--- config.mk ---
export PLATFORM = ihp-sg13g2
export DESIGN_NAME = mbscore_operand_stage
export DESIGN_NICKNAME = d
export VERILOG_FILES = /design/src/rtl/mbscore_operand_stage_pkg.sv /design/src/rtl/mbscore_fwd_select.sv /design/src/rtl/mbscore_operand_stage.sv
export SDC_FILE = /design/constraint.sdc
export NUM_CORES = 1
export LEC_CHECK = 0
export ABC_AREA = 1
export BUFFER_PORTS_ARGS = -buffer_cell sg13g2_buf_1
export CELL_PAD_IN_SITES_DETAIL_PLACEMENT = 1
export CELL_PAD_IN_SITES_GLOBAL_PLACEMENT = 1
export CORE_UTILIZATION = 41
export CTS_BUF_LIST = sg13g2_buf_16
export CTS_CLUSTER_DIAMETER = 100
export CTS_CLUSTER_SIZE = 5
export DETAILED_ROUTE_END_ITERATION = 12
export PLACE_DENSITY_LB_ADDON = 0.1
export SYNTH_ARGS = -nofsm -noshare
export SYNTH_HDL_FRONTEND = slang
export SYNTH_SLANG_ARGS = --single-unit
--- constraint.sdc ---
create_clock -name clk -period 2.07 [get_ports clk]
set_input_delay 0.207 -clock clk [delete_from_list [all_inputs] [get_ports clk]]
set_output_delay 0.207 -clock clk [all_outputs]
set_load 0.02 [all_outputs]
--- src/rtl/mbscore_operand_stage_pkg.sv ---
// Shared encodings and default widths for the operand stage.
// The optional counter is enabled by MBSCORE_OPSTAGE_PERF_EN.
package mbscore_operand_stage_pkg;

  localparam int unsigned ALU_SEL_WIDTH = 2;

  localparam logic [ALU_SEL_WIDTH-1:0] ALU_SEL_REG   = 2'd0;
  localparam logic [ALU_SEL_WIDTH-1:0] ALU_SEL_IMM   = 2'd1;
  localparam logic [ALU_SEL_WIDTH-1:0] ALU_SEL_SHAMT = 2'd2;
  localparam logic [ALU_SEL_WIDTH-1:0] ALU_SEL_ZERO  = 2'd3;

  localparam logic [1:0] IMM_MODE_ZERO  = 2'd0;
  localparam logic [1:0] IMM_MODE_SIGN  = 2'd1;
  localparam logic [1:0] IMM_MODE_UPPER = 2'd2;

  localparam int unsigned DEF_DATA_WIDTH     = 32;
  localparam int unsigned DEF_REG_ADDR_WIDTH = 5;

endpackage

--- src/rtl/mbscore_fwd_select.sv ---
// Forwarding priority match and data mux for one operand; the lowest
// matching source index wins and register index 0 is never forwarded.
module mbscore_fwd_select #(
  parameter int unsigned NUM_FWD        = 3,
  parameter int unsigned DATA_WIDTH     = 32,
  parameter int unsigned REG_ADDR_WIDTH = 5
) (
  input  logic                              en_i,
  input  logic [REG_ADDR_WIDTH-1:0]         addr_i,
  input  logic [DATA_WIDTH-1:0]             reg_data_i,
  input  logic [NUM_FWD-1:0]                fwd_valid_i,
  input  logic [NUM_FWD*REG_ADDR_WIDTH-1:0] fwd_addr_i,
  input  logic [NUM_FWD*DATA_WIDTH-1:0]     fwd_data_i,
  output logic [DATA_WIDTH-1:0]             data_o,
  output logic                              hit_o
);

  always_comb begin
    data_o = reg_data_i;
    hit_o  = 1'b0;
    if (en_i && (addr_i != '0)) begin
      // Walk from oldest to youngest so the youngest match overwrites last.
      for (int i = int'(NUM_FWD) - 1; i >= 0; i--) begin
        if (fwd_valid_i[i] && (fwd_addr_i[i*REG_ADDR_WIDTH +: REG_ADDR_WIDTH] == addr_i)) begin
          data_o = fwd_data_i[i*DATA_WIDTH +: DATA_WIDTH];
          hit_o  = 1'b1;
        end
      end
    end
  end

endmodule

--- src/rtl/mbscore_operand_stage.sv ---
// Operand select, bypass and valid/ready output register ahead of the ALU.
// Define MBSCORE_OPSTAGE_PERF_EN to add the fwd_count forwarded-operand counter.
module mbscore_operand_stage
  import mbscore_operand_stage_pkg::*;
#(
  parameter int unsigned DATA_WIDTH     = DEF_DATA_WIDTH,
  parameter int unsigned IMM_WIDTH      = 16,
  parameter int unsigned NUM_FWD        = 3,
  parameter int unsigned REG_ADDR_WIDTH = DEF_REG_ADDR_WIDTH
) (
  input  logic                              clk,
  input  logic                              rst_n,
  input  logic                              flush,
  input  logic                              in_valid,
  output logic                              in_ready,
  input  logic [REG_ADDR_WIDTH-1:0]         rs_addr,
  input  logic [REG_ADDR_WIDTH-1:0]         rt_addr,
  input  logic [DATA_WIDTH-1:0]             rs_data,
  input  logic [DATA_WIDTH-1:0]             rt_data,
  input  logic [IMM_WIDTH-1:0]              imm,
  input  logic [1:0]                        imm_mode,
  input  logic [4:0]                        shamt,
  input  logic [ALU_SEL_WIDTH-1:0]          alu_sel_a,
  input  logic [ALU_SEL_WIDTH-1:0]          alu_sel_b,
  input  logic [NUM_FWD-1:0]                fwd_valid,
  input  logic [NUM_FWD*REG_ADDR_WIDTH-1:0] fwd_addr,
  input  logic [NUM_FWD*DATA_WIDTH-1:0]     fwd_data,
  output logic                              out_valid,
  input  logic                              out_ready,
  output logic [DATA_WIDTH-1:0]             alu_in_a,
  output logic [DATA_WIDTH-1:0]             alu_in_b,
  output logic [1:0]                        fwd_hit
`ifdef MBSCORE_OPSTAGE_PERF_EN
  ,
  output logic [31:0]                       fwd_count
`endif
);

  logic                  valid_q, valid_d;
  logic [DATA_WIDTH-1:0] alu_a_q, alu_a_d;
  logic [DATA_WIDTH-1:0] alu_b_q, alu_b_d;
  logic [1:0]            hit_q, hit_d;

  logic                  accept, load;
  logic [DATA_WIDTH-1:0] imm_ext, shamt_ext;
  logic [DATA_WIDTH-1:0] reg_a, reg_b;
  logic                  hit_a, hit_b;

  assign in_ready = !valid_q || out_ready;
  assign accept   = in_valid && in_ready;
  // Flush cancels a same-cycle accept.
  assign load     = accept && !flush;

  always_comb begin
    imm_ext = DATA_WIDTH'(imm);
    case (imm_mode)
      IMM_MODE_SIGN:  imm_ext = {{(DATA_WIDTH-IMM_WIDTH){imm[IMM_WIDTH-1]}}, imm};
      IMM_MODE_UPPER: imm_ext = {imm, {(DATA_WIDTH-IMM_WIDTH){1'b0}}};
      default:        imm_ext = DATA_WIDTH'(imm);
    endcase
  end

  assign shamt_ext = DATA_WIDTH'(shamt);

  mbscore_fwd_select #(
    .NUM_FWD       (NUM_FWD),
    .DATA_WIDTH    (DATA_WIDTH),
    .REG_ADDR_WIDTH(REG_ADDR_WIDTH)
  ) u_fwd_a (
    .en_i       (alu_sel_a == ALU_SEL_REG),
    .addr_i     (rs_addr),
    .reg_data_i (rs_data),
    .fwd_valid_i(fwd_valid),
    .fwd_addr_i (fwd_addr),
    .fwd_data_i (fwd_data),
    .data_o     (reg_a),
    .hit_o      (hit_a)
  );

  mbscore_fwd_select #(
    .NUM_FWD       (NUM_FWD),
    .DATA_WIDTH    (DATA_WIDTH),
    .REG_ADDR_WIDTH(REG_ADDR_WIDTH)
  ) u_fwd_b (
    .en_i       (alu_sel_b == ALU_SEL_REG),
    .addr_i     (rt_addr),
    .reg_data_i (rt_data),
    .fwd_valid_i(fwd_valid),
    .fwd_addr_i (fwd_addr),
    .fwd_data_i (fwd_data),
    .data_o     (reg_b),
    .hit_o      (hit_b)
  );

  always_comb begin
    valid_d = valid_q;
    alu_a_d = alu_a_q;
    alu_b_d = alu_b_q;
    hit_d   = hit_q;
    if (flush) begin
      valid_d = 1'b0;
    end else if (accept) begin
      valid_d = 1'b1;
    end else if (out_ready) begin
      valid_d = 1'b0;
    end
    if (load) begin
      unique case (alu_sel_a)
        ALU_SEL_REG:   alu_a_d = reg_a;
        ALU_SEL_IMM:   alu_a_d = imm_ext;
        ALU_SEL_SHAMT: alu_a_d = shamt_ext;
        ALU_SEL_ZERO:  alu_a_d = '0;
      endcase
      unique case (alu_sel_b)
        ALU_SEL_REG:   alu_b_d = reg_b;
        ALU_SEL_IMM:   alu_b_d = imm_ext;
        ALU_SEL_SHAMT: alu_b_d = shamt_ext;
        ALU_SEL_ZERO:  alu_b_d = '0;
      endcase
      hit_d = {hit_b, hit_a};
    end
  end

  always_ff @(posedge clk) begin
    if (!rst_n) begin
      valid_q <= 1'b0;
      alu_a_q <= '0;
      alu_b_q <= '0;
      hit_q   <= '0;
    end else begin
      valid_q <= valid_d;
      alu_a_q <= alu_a_d;
      alu_b_q <= alu_b_d;
      hit_q   <= hit_d;
    end
  end

  assign out_valid = valid_q;
  assign alu_in_a  = alu_a_q;
  assign alu_in_b  = alu_b_q;
  assign fwd_hit   = hit_q;

`ifdef MBSCORE_OPSTAGE_PERF_EN
  logic [31:0] count_q, count_d;

  always_comb begin
    count_d = count_q;
    if (load) begin
      count_d = count_q + 32'(hit_a) + 32'(hit_b);
    end
  end

  always_ff @(posedge clk) begin
    if (!rst_n) begin
      count_q <= '0;
    end else begin
      count_q <= count_d;
    end
  end

  assign fwd_count = count_q;
`endif

endmodule
==> results by stage, run 1 <==
Run status:
- The flow ran to the end, but the final reports show violations.
- The final reports fail on fanout limit.

Yosys:
- The register area share after synthesis is 0.272.
- A synthesized cell averages 11.8 um2.
- Counting distinct cell types in the post-synthesis netlist gives 31.
- Of the total synthesized cell area, the portion taken by AND, OR, NAND and NOR gates is 0.261.
- After synthesis, the cell types taking the most area are sg13g2_dfrbpq_1, sg13g2_o21ai_1, sg13g2_a21oi_1, sg13g2_nor2_1, sg13g2_nand2_1.
- The number of flip-flops and latches in the synthesized netlist is 67.
- Of the total synthesized cell area, the portion taken by XOR and XNOR cells is 0.0181.
- The warning count from the yosys run is 1.
- The number of standard cells after synthesis is 1020.
- Summed over all instances, the cell type with the most area after synthesis is sg13g2_dfrbpq_1.
- The post-synthesis compound-gate area fraction is 0.316.
- By area, the combinational part of the netlist is dominated by compound AO/OA/AOI/OAI gates.
- The fraction of post-synthesis cell area in the top cell type by area is 0.272.
- The portion of synthesized area spent on multiplexers is 0.
- The synthesized cell area is 12000 um2.

Global route:
- The total congestion overflow after global routing is 0.
- The initial antenna violation count is 0.
- The global routing Metal4 resource utilization is 0.00720.
- For this run, global-route usage on Metal2 was measured as 0.323.
- For this run, the total global-route usage over all layers was measured as 0.135.
- The first global-routing pass estimated 64000 um of wire.
- The number of global-route vias before repair is 8814.
- The peak-usage layer in the global routing report is Metal2.
- The Metal3 usage in global routing is 0.222.
- The maximum number of pins on one net before global-route repair is 17.

Placement:
- The final RePlAce weighted congestion is 0.602.
- OpenSTA, run right after detailed placement, puts the worst setup slack at 0.239 ns.
- The post-placement cell count is 1394.
- The quantity of I/O buffers inserted on ports is 287.
- The area of placed instances is 14400 um2.
- The HPWL after detailed placement is 37200 um.

Die:
- The well tap count is 0.
- The effective utilization at floorplan is 0.424.
- The standard-cell row count is 44.
- The I/O pin count is 288.
- The die span in x is 206 um.
- The y dimension of the die is 206 um.
- The die covers 42600 um2.
- The placeable core area is 28400 um2.

Worst setup path:
- The nature of the critical path startpoint is an input port.
- The required time of the critical path is 2.17 ns.
- Along the worst path, the maximum fanout reaches 7.
- The startpoint identified for the worst register-to-register timing path is out_valid.
- The capturing element type of the critical path is a register.
- For flop-to-flop paths, the worst setup slack is 0.64 ns.
- The type of the setup path with the least slack is input port to register.
- The terminus of the critical flop-to-flop path is alu_in_b[12].
- The number of cells on the worst reg-to-reg path is 7.
- The endpoint arrival time on the critical path is 1.69 ns.

Routing:
- The DRC violation count after routing is 0.
- The Metal4 routed wirelength is 2010 um.
- The detailed-route wire length per cell is 30.6 um.
- The first-iteration detailed-routing DRC count is 480.
- The count of nets left with antenna violations after detail routing is 0.
- The routed length on Metal3 is 20000 um.
- The first detailed-routing pass ran for 4 iterations.
- The via count is 8316.
- The total routed wirelength is 43600 um.
- The total routed wire length on the Metal2 layer is 21600 um.
- The via density per instance is 5.84.

Cells and area:
- After routing the design area is 15200 um2.
- The number of antenna diodes in the final layout is 0.
- At the end of the flow, the number of nets in the layout was 1633.
- Compared with the post-synthesis result, the final layout area differs by 26.4%.
- The share of layout cells above drive strength 1 is 0.0850.
- The count of cells in the finished layout, fillers not included, comes to 1424.

Hold path:
- The path class of the tightest hold or removal check is input port to register.
- For hold timing, the worst endpoint is out_valid.
- The launch point of the worst hold path is flush.
- Counting instances, the worst hold path has a depth of 3.

Timing:
- In this run the tightest slew margin relative to its limit is 0.840.
- The max-fanout violation count is 1.
- Dividing the final minimum period by the clock period gives 0.770.
- Setup repair after global routing left no endpoint under its margin.
- The sum of negative setup slack is 0 ns.
- Counting I/O delays and the setup requirement, the final critical path takes 1.59 ns.
- For the final database, setup skew stands at 0.00670 ns.
- Setup violations remaining at the end of the flow were counted as 0.
- Static timing analysis puts the maximum clock frequency at 627 MHz.
- The final count of pins violating max slew came to 0.
- Setup slack on the critical path of the routed design comes to 0.476 ns.
- The final count of hold timing violations came to 0.
- The pin slew with the least headroom to its limit is 0.401 ns.

Clock network:
- The H-tree level count is 4.
- In this run the post-CTS setup repair buffer count came out at 0.
- The number of buffers inserted during clock tree synthesis is 17.
- The clock root buffer is sg13g2_buf_16.
- TritonCTS built the clock tree.
- The number of buffers inserted by hold repair at cts is 0.
- The clock passes through at most 2 buffers.
- The number of gates resized after CTS was 0.
- The tree built by TritonCTS fans out to 67 sinks.
- The later pin in the worst-skew pair is clocked with a latency of 0.22 ns.
- The clock transition at the register clock pins on the worst setup and hold paths after CTS is 0.02 ns.

Power:
- After layout, the design draws a total of 4.34 mW.
- Of the total power, combinational logic draws 0.166.
- Of the total power, the share spent switching nets is 0.240.
- The share of total power dissipated in the clock network is 0.400.
- The leakage power total is 739 nW.
- In this run the power spent charging and discharging nets is 1.04 mW.
- The internal power contribution is 3.30 mW.
- VDD sags by at most 9640 uV.
- The share of total power dissipated in sequential elements is 0.434.
- Power spread over the standard cell area amounts to 285 nW/um2.

Run:
- The max-cap violation count is 0.
[critical path, stage by stage]
cell and delay (ns):
sg13g2_buf_1 0.13, sg13g2_inv_1 0.07, sg13g2_nand2_1 0.04, sg13g2_o21ai_1 0.06, sg13g2_nor2_2 0.07, sg13g2_nand3_1 0.23
sg13g2_nand3_1 0.27, sg13g2_buf_2 0.19, sg13g2_buf_1 0.15, sg13g2_a22oi_1 0.09, sg13g2_nand2b_2 0.13, sg13g2_a21oi_2 0.06
[power by group through the flow]
stage	clock network [mW]	registers [mW]	logic [mW]
2_1_floorplan	0	1.93	0.375
3_3_place_gp	0	1.90	0.703
3_5_place_dp	0	1.90	0.711
4_1_cts	1.75	1.88	0.717
5_1_grt	1.81	1.89	0.796
6_report	1.74	1.88	0.721
[layer usage]
layer | vias to the layer above | part of all wire
Metal5 | - | 0
Metal4 | 0 | 0.046
Metal3 | 251 | 0.46
Metal2 | 3846 | 0.49
Metal1 | 4219 | -
[metrics by stage]
| step | util | hold slack, ns |
|---|---|---|
| floorplan | - | 0.310 |
| global placement | 0.506 | 0.320 |
| detailed placement | 0.506 | 0.324 |
| CTS | 0.536 | 0.155 |
| global route | 0.536 | 0.158 |
| finish | 0.536 | 0.178 |
[layout make-up]
type | count | area (um2)
fill | 2274 | 13200
inverter | 89 | 521
clock inverter | 13 | 70.8
multi-input combinational | 775 | 7180
clock buffer | 17 | 771
sequential | 67 | 3280
timing repair buffer | 396 | 2920
tie | 67 | 486
[worst max-delay path by stage]
stage | startpoint | end | slack (ns)
floorplan | rs_addr[4] | alu_in_a[2] | 0.88
global placement | rs_addr[3] | alu_in_a[17] | 0.27
detailed placement | rs_addr[3] | alu_in_a[22] | 0.24
CTS | rs_addr[3] | alu_in_a[22] | 0.49
global route | rs_addr[3] | alu_in_a[2] | 0.29
finish | rs_addr[3] | alu_in_a[19] | 0.48
[state kept, by name (all words and copies together), names as in the netlist]
signal / flops
alu_in_a: 32
alu_in_b: 32
fwd_hit: 2
out_valid: 1
[cell usage after synthesis (all sizes together)]
| cell | instances |
|---|---|
| buf | 88 |
| dfrbpq | 67 |
| nor3 | 67 |
| a22oi | 26 |
| o21ai | 227 |
| nor4 | 1 |
| nor2b | 4 |
| xor2 | 9 |
| nor2 | 137 |
| nand3b | 1 |
| xnor2 | 6 |
| inv | 89 |
| nand2b | 31 |
| tiehi | 1 |
| nand2 | 91 |
| nand4 | 1 |
| nand3 | 23 |
| a21oi | 150 |
| and2 | 1 |
[cell families after synthesis]
| logic type | after synthesis |
|---|---|
| other | 1 |
| DFF | 67 |
| buffers and inverters | 177 |
| and+or+nand+nor | 357 |
| AOI/OAI and AO/OA | 403 |
| xor gates and xnor gates | 15 |
[placed cells by master (no fill, tap or decap), drive strengths merged, types with 9 or more instances in the layout]
cell / netlist / final
a21oi: 150 / 150
a22oi: 26 / 26
buf: 88 / 413
dfrbpq: 67 / 67
inv: 89 / 102
nand2: 91 / 91
nand2b: 31 / 31
nand3: 23 / 23
nor2: 137 / 137
nor3: 67 / 67
o21ai: 227 / 227
tiehi: 1 / 67
xor2: 9 / 9
Note: power is estimated with default switching activity, not from simulation.
==> inputs of run 2 (changes only) <==
--- a/config.mk
+++ b/config.mk
@@ -9,7 +9,7 @@
 export BUFFER_PORTS_ARGS = -buffer_cell sg13g2_buf_1
 export CELL_PAD_IN_SITES_DETAIL_PLACEMENT = 1
 export CELL_PAD_IN_SITES_GLOBAL_PLACEMENT = 1
-export CORE_UTILIZATION = 41
+export CORE_UTILIZATION = 34
 export CTS_BUF_LIST = sg13g2_buf_16
 export CTS_CLUSTER_DIAMETER = 100
 export CTS_CLUSTER_SIZE = 5
==> constraint.sdc (replaced) <==
create_clock -name clk -period 1.4 [get_ports clk]
set_input_delay 0.14 -clock clk [delete_from_list [all_inputs] [get_ports clk]]
set_output_delay 0.14 -clock clk [all_outputs]
set_load 0.02 [all_outputs]
==> results by stage, run 2 (synthesis results as in run 1) <==
Global route:
- The initial antenna violation count is 0 (unchanged).
- The number of global-route vias before repair is 8951 (was 8814).
- The first-pass GRT wire length is 67700 um (was 64000 um).
- The total congestion overflow after global routing is 0 (unchanged).
- The maximum number of pins on one net before global-route repair is 17 (unchanged).
- The overall global routing resource usage is 0.121 (was 0.135).

Routing:
- The number of iterations in the first detailed-routing pass is 5 (was 4).
- The total routed wirelength was 45900 um (was 43600 um).
- The first-iteration detailed-routing DRC count is 424 (was 480).
- The via count came to 8364 (was 8316).
- The DRC violation count after routing is 0 (unchanged).
- The via density per instance is 5.62 (was 5.84).
- The count of nets left with antenna violations after detail routing was 0 (unchanged).
- The detailed-route wire length per cell is 30.9 um (was 30.6 um).

Hold path:
- The cell count of the worst hold path came to 3 (unchanged).
- The path category of the worst min-delay check is input port to register (unchanged).

Worst setup path:
- The number of cells on the worst reg-to-reg path is 8 (was 7).
- The endpoint arrival time on the critical path is 1.38 ns (was 1.69 ns).
- The type of the setup path with the least slack is input port to register (unchanged).
- The top fanout value on the critical path is 8 (was 7).
- The required time of the critical path is 1.48 ns (was 2.17 ns).
- The capturing element type of the critical path is a register (unchanged).
- The nature of the critical path startpoint is an input port (unchanged).
- The flop-to-flop setup slack came to 0.27 ns (was 0.64 ns).

Run:
- The max-cap violation count is 0 (unchanged).

Die:
- The effective utilization at floorplan was 0.347 (was 0.424).
- The placeable core area came to 34800 um2 (was 28400 um2).
- The die span in x is 223 um (was 206 um).
- The well tap count is 0 (unchanged).
- The y dimension of the die was 223 um (was 206 um).
- The area of the die is 49800 um2 (was 42600 um2).
- The standard-cell row count is 49 (was 44).
- The I/O pin count is 288 (unchanged).

Power:
- The total power per unit cell area is 400 nW/um2 (was 285 nW/um2).
- The portion of total power attributed to combinational logic is 0.178 (was 0.166).
- The clock network power share is 0.394 (was 0.400).
- The net load switching power is 1.57 mW (was 1.04 mW).
- The sequential share of power is 0.428 (was 0.434).
- The leakage power total is 1080 nW (was 739 nW).
- The internal power contribution is 4.95 mW (was 3.30 mW).
- The share of total power consumed by net switching is 0.241 (was 0.240).
- The maximum vdd drop is 19900 uV (was 9640 uV).
- The total power consumption of the routed design is 6.52 mW (was 4.34 mW).

Cells and area:
- The most common cell after layout, fill and taps aside is sg13g2_buf_1 (unchanged).
- The share of layout cells above drive strength 1 was 0.125 (was 0.0850).
- Commonest cells after routing, fill and taps aside: sg13g2_buf_1, sg13g2_o21ai_1, sg13g2_a21oi_1 (unchanged).
- The net count reported at finish is 1697 (was 1633).
- The antenna diode count is 0 (unchanged).
- The post-synthesis to final-layout area growth came to 35.4% (was 26.4%).
- The fill cell instance count of the final layout came to 2744 (was 2274).

Clock network:
- The clock tree from TritonCTS is done (unchanged).
- The clock transition at the register clock pins on the worst setup and hold paths after CTS is 0.03 ns (was 0.02 ns).
- The buffer depth of the longest clock path came to 2 (unchanged).
- The CTS sink count is 67 (unchanged).
- The number of buffers inserted by hold repair at cts is 0 (unchanged).
- The number of buffers inserted during clock tree synthesis came to 17 (unchanged).
- The clock root buffer is sg13g2_buf_16 (unchanged).
- The H-tree level count is 4 (unchanged).
- The clock latency on the worst-skew pair is 0.22 ns (about the same).

Placement:
- The final RePlAce weighted congestion is 0.587 (was 0.602).
- The placement-stage worst setup slack was -0.128 ns (was 0.239 ns).
- The quantity of I/O buffers inserted on ports was 287 (unchanged).
- The placed wire-length estimate was 40000 um (was 37200 um).

Timing:
- The setup violation total in the final timing report was 0 (unchanged).
- Dividing the final minimum period by the clock period gives 0.928.
- The worst hold slack is 0.0969 ns (was 0.178 ns).
- The time the worst path needs with I/O delays and setup is 1.30 ns.
- The remaining max-slew budget at the tightest pin was 0.878 (was 0.840).
- The final count of hold timing violations came to 0 (unchanged).
- The final count of pins violating max slew was 0 (unchanged).
- The max-fanout violation count is 1 (unchanged).
- The highest attainable clock frequency is 770 MHz.
- The worst path setup slack after routing is 0.101 ns (was 0.476 ns).
- The pin slew with the least headroom to its limit was 0.307 ns (was 0.401 ns).
- Setup repair after global routing missed its margin: false (unchanged).
- The clock skew after layout came to 0.00960 ns (was 0.00670 ns).

Run status:
- Failing checks: fanout limit (unchanged).
- Run status: finished, violations left (unchanged).
==> run 2: changes by cell type in the layout (fill, tap and decap cells not counted) <==
| cell | before | now |
|---|---|---|
| sg13g2_buf_1 | 388 | 389 |
| sg13g2_buf_16 | 17 | 19 |
| sg13g2_nor2_1 | 111 | 109 |
| sg13g2_buf_4 | 3 | 23 |
| sg13g2_buf_2 | 4 | 23 |
| sg13g2_nor2_2 | 26 | 28 |
| sg13g2_buf_8 | 1 | 23 |
==> run 2: worst paths after layout <==
path | end | from
min reg2reg | alu_in_b[21] | alu_in_b[21]
max reg2reg | alu_in_a[5] | out_valid
min | out_valid | in_valid
max | alu_in_b[27] | rt_addr[0]
==> run 2: stage by stage <==
step           setup TNS, ns   util  instance area [um2]  std cells
5_1_grt                    0  0.469                16300       1488
4_1_cts                    0  0.469                16300       1487
6_report                   0  0.469                16300       1488
2_1_floorplan              0      -                12500       1086
3_3_place_gp           -1.03  0.444                15400       1457
3_5_place_dp           -3.87  0.444                15400       1457
==> run 2: cell type report <==
| type | count | area (um2) | share of cell area |
|---|---|---|---|
| Multi-Input combinational cell | 775 | 7180 | 0.440 |
| Timing Repair Buffer | 460 | 4000 | 0.245 |
| Sequential cell | 67 | 3280 | 0.201 |
| Clock buffer | 17 | 771 | 0.0473 |
| Inverter | 89 | 521 | 0.0319 |
| Tie cell | 67 | 486 | 0.0298 |
| Clock inverter | 13 | 70.8 | 0.00434 |
==> run 2: power groups by stage <==
stage	clock network (mW)	logic, mW	registers [mW]
6_report	2.57	1.16	2.79
5_1_grt	2.68	1.29	2.80
4_1_cts	2.60	1.16	2.79
3_5_place_dp	0	1.16	2.81
3_3_place_gp	0	1.14	2.81
2_1_floorplan	0	0.555	2.86
==> run 2: what timing repair did <==
item | in CTS | in global routing
gates resized for setup | 0 | 3
setup buffers | 0 | 1
setup endpoints to repair | 0 | 9
==> run 2: layer usage <==
layer	track usage	vias up	routed length, um
Metal5	0	-	3
Metal4	0.00157	2	1480
Metal3	0.203	184	21700
Metal2	0.287	3819	22700
Metal1	-	4359	-
==> run 2: worst max-delay path, stage by stage <==
cell and delay, ns:
sg13g2_buf_1 0.11, sg13g2_xor2_1 0.12, sg13g2_nor3_1 0.14, sg13g2_nand2_2 0.14, sg13g2_nand2b_1 0.11, sg13g2_buf_4 0.15, sg13g2_buf_4 0.13, sg13g2_nor2_1 0.04
sg13g2_o21ai_1 0.08, sg13g2_nand2_1 0.12, sg13g2_a21oi_1 0.09
==> inputs of run 3 (changes only) <==
--- a/config.mk
+++ b/config.mk
@@ -9,7 +9,7 @@
 export BUFFER_PORTS_ARGS = -buffer_cell sg13g2_buf_1
 export CELL_PAD_IN_SITES_DETAIL_PLACEMENT = 1
 export CELL_PAD_IN_SITES_GLOBAL_PLACEMENT = 1
-export CORE_UTILIZATION = 34
+export CORE_UTILIZATION = 41
 export CTS_BUF_LIST = sg13g2_buf_16
 export CTS_CLUSTER_DIAMETER = 100
 export CTS_CLUSTER_SIZE = 5
==> constraint.sdc (replaced) <==
create_clock -name clk -period 1.6 [get_ports clk]
set_input_delay 0.16 -clock clk [delete_from_list [all_inputs] [get_ports clk]]
set_output_delay 0.16 -clock clk [all_outputs]
set_load 0.02 [all_outputs]
==> results by stage, run 3 (synthesis results as in run 1) <==
Worst setup path:
- The capturing element type of the critical path is a register (unchanged).
- The cell type group with the largest total delay on the critical path is buffers and inverters (was simple AND/OR/NAND/NOR gates).
- The endpoint arrival time on the critical path is 1.49 ns (was 1.38 ns).
- The terminus of the critical flop-to-flop path is alu_in_a[30] (was alu_in_a[5]).
- The reg-to-reg critical path startpoint is out_valid (unchanged).
- The critical path buffer and inverter count was 3 (unchanged).
- The start point of the critical path is rs_addr[1] (was rt_addr[0]).
- The flop-to-flop setup slack is 0.26 ns (was 0.27 ns).
- The logic depth of the worst path, buffers included is 11 (unchanged).
- The endpoint of the most critical setup path is alu_in_a[18] (was alu_in_b[27]).
- The nature of the critical path startpoint is an input port (unchanged).
- CP cell instances: buf_1 -> nand2_1 -> nand3_1 -> nor2_1 -> nand2_2 -> buf_1 -> buf_1 -> o21ai_1 -> o21ai_1 -> nand2b_2 -> a21oi_2 (was buf_1 -> xor2_1 -> nor3_1 -> nand2_2 -> nand2b_1 -> buf_4 -> buf_4 -> nor2_1 -> o21ai_1 -> nand2_1 -> a21oi_1).
- The most prevalent standard cell on the critical path is sg13g2_buf_1 (was sg13g2_buf_4).
- The worst-path cell with the longest stage delay is sg13g2_buf_1 (was sg13g2_buf_4).
- The top fanout value on the critical path is 8 (unchanged).
- The type of the setup path with the least slack was input port to register (unchanged).
- The number of cells on the worst reg-to-reg path is 8 (unchanged).
- The delay of the slowest critical-path stage is 0.28 ns (was 0.15 ns).
- The required time of the critical path is 1.69 ns (was 1.48 ns).

Cells and area:
- The antenna diode count was 0 (unchanged).
- The most common cell after layout, fill and taps aside is sg13g2_buf_1 (unchanged).
- The fill cell instance count of the final layout came to 2288 (was 2744).
- The post-synthesis to final-layout area growth was 29.2% (was 35.4%).
- The share of layout cells above drive strength 1 is 0.103 (was 0.125).
- Commonest cells after routing, fill and taps aside: sg13g2_buf_1, sg13g2_o21ai_1, sg13g2_a21oi_1 (unchanged).
- The area occupied by multi-input gates came to 7180 um2 (about the same).
- The net count reported at finish came to 1660 (was 1697).
- The total area of sequential cells is 3280 um2 (unchanged).

Routing:
- The top metal layer carrying routed signals is Metal5 (unchanged).
- The via density per instance is 5.85 (was 5.62).
- The via count was 8489 (was 8364).
- The routed length on Metal3 was 20500 um (was 21700 um).
- The total routed wirelength was 44900 um (was 45900 um).
- The count of nets left with antenna violations after detail routing is 0 (unchanged).
- The number of iterations in the first detailed-routing pass was 5 (unchanged).
- The detailed-route wire length per cell is 31.0 um (was 30.9 um).
- The total routed wire length on the Metal2 layer is 22900 um (was 22700 um).
- The Metal4 routed wirelength came to 1570 um (was 1480 um).
- The first-iteration detailed-routing DRC count is 583 (was 424).
- The DRC violation count after routing is 0 (unchanged).

Global route:
- The maximum number of pins on one net before global-route repair is 17 (unchanged).
- The initial antenna violation count is 0 (unchanged).
- The number of global-route vias before repair is 8943 (was 8951).
- The total congestion overflow after global routing came to 0 (unchanged).
- The overall global routing resource usage is 0.140 (was 0.121).
- The first-pass GRT wire length was 66300 um (was 67700 um).

Timing:
- The clock skew after layout is 0.00424 ns (was 0.00960 ns).
- The remaining max-slew budget at the tightest pin is 0.871 (was 0.878).
- Dividing the final minimum period by the clock period gives 0.874.
- The max-fanout violation count is 1 (unchanged).
- The final count of pins violating max slew is 0 (unchanged).
- The pin slew with the least headroom to its limit is 0.322 ns (was 0.307 ns).
- The worst hold slack is 0.122 ns (was 0.0969 ns).
- The highest attainable clock frequency is 715 MHz.
- Subtracting the final worst setup slack from the clock period gives 1.40 ns.
- Setup repair after global routing missed its margin: false (unchanged).
- The final count of hold timing violations is 0 (unchanged).
- The setup violation total in the final timing report is 0 (unchanged).

Die:
- The die span in x came to 206 um (was 223 um).
- The y dimension of the die came to 206 um (was 223 um).
- The effective utilization at floorplan is 0.424 (was 0.347).
- The standard-cell row count is 44 (was 49).
- The well tap count was 0 (unchanged).
- The I/O pin count came to 288 (unchanged).
- The placeable core area is 28400 um2 (was 34800 um2).
- The area of the die was 42600 um2 (was 49800 um2).

Run status:
- Failing checks: fanout limit (unchanged).
- Run status: finished, violations left (unchanged).

Power:
- The total power consumption of the routed design is 5.66 mW (was 6.52 mW).
- The maximum vdd drop was 25600 uV (was 19900 uV).
- The leakage power total is 715 nW (was 1080 nW).
- The total power per unit cell area is 364 nW/um2 (was 400 nW/um2).

Clock network:
- The H-tree level count is 4 (unchanged).
- The post-CTS setup repair buffer count is 0 (unchanged).
- The clock root buffer is sg13g2_buf_16 (unchanged).
- The number of buffers inserted by hold repair at cts was 0 (unchanged).
- The number of gates resized after cts is 0 (unchanged).
- The clock latency on the worst-skew pair is 0.21 ns (was 0.22 ns).
- The clock transition at the register clock pins on the worst setup and hold paths after CTS came to 0.02 ns (was 0.03 ns).
- The number of buffers inserted during clock tree synthesis is 17 (unchanged).
- The CTS sink count came to 67 (unchanged).
- The clock tree from TritonCTS was done (unchanged).
- The buffer depth of the longest clock path is 2 (unchanged).

Run:
- The max-cap violation count is 0 (unchanged).

Hold path:
- The path category of the worst min-delay check is input port to register (unchanged).
- The cell count of the worst hold path is 3 (unchanged).

Placement:
- The final RePlAce weighted congestion came to 0.597 (was 0.587).
- The placed wire-length estimate was 38200 um (was 40000 um).
- The quantity of I/O buffers inserted on ports is 287 (unchanged).
[run 3: cell types whose count changed in the layout (fill, tap and decap cells not counted)]
cell	delta
sg13g2_buf_16	-2
sg13g2_buf_1	-2
sg13g2_buf_4	-13
sg13g2_buf_2	-2
sg13g2_nor2_1	+2
sg13g2_nor2_2	-2
sg13g2_buf_8	-18
[run 3: worst min-delay path by stage]
stage / from / to / slack (ns)
floorplan: in_valid / out_valid / 0.26
global placement: alu_in_b[28] / alu_in_b[28] / 0.32
detailed placement: out_valid / out_valid / 0.32
CTS: in_valid / out_valid / 0.1
global route: in_valid / out_valid / 0.09
finish: in_valid / out_valid / 0.12
[run 3: layout make-up]
type	count	area share
multi-input cells	775	0.461
flip-flops and latches	67	0.211
repair buffers	423	0.210
clock buffers	17	0.0495
inverters	89	0.0334
tie cells	67	0.0312
clock inverters	13	0.00454
[run 3: worst register-to-register path, stage delays in order, from the launching register on]
cell             delay [ns]
sg13g2_dfrbpq_1        0.17
sg13g2_nand2_1         0.06
sg13g2_nand3b_1        0.24
sg13g2_buf_1           0.17
sg13g2_buf_4           0.11
sg13g2_buf_4           0.08
sg13g2_buf_1           0.14
sg13g2_a21oi_1         0.14
sg13g2_a21oi_1         0.09
[run 3: routing by layer]
metal	global-route usage	vias up
Metal5	0	-
Metal4	0.00177	2
Metal3	0.224	230
Metal2	0.349	3967
Metal1	-	4290
[run 3: stage by stage]
| step | util | TNS [ns] | cell area [um2] | instances | setup slack [ns] |
|---|---|---|---|---|---|
| finish | 0.548 | 0 | 15600 | 1451 | 0.202 |
| detailed placement | 0.518 | -0.00439 | 14700 | 1421 | -0.00429 |
| global placement | 0.518 | 0 | 14700 | 1420 | 0.0598 |
| global route | 0.548 | 0 | 15600 | 1451 | 0.123 |
| CTS | 0.548 | 0 | 15600 | 1451 | 0.232 |
| floorplan | - | 0 | 12500 | 1086 | 0.429 |
[run 3: report_power, final]
part / internal [mW] / switching, mW / total [mW]
Combinational: 0.335 / 0.631 / 0.965
Clock: 1.56 / 0.703 / 2.26
Sequential: 2.40 / 0.0395 / 2.44
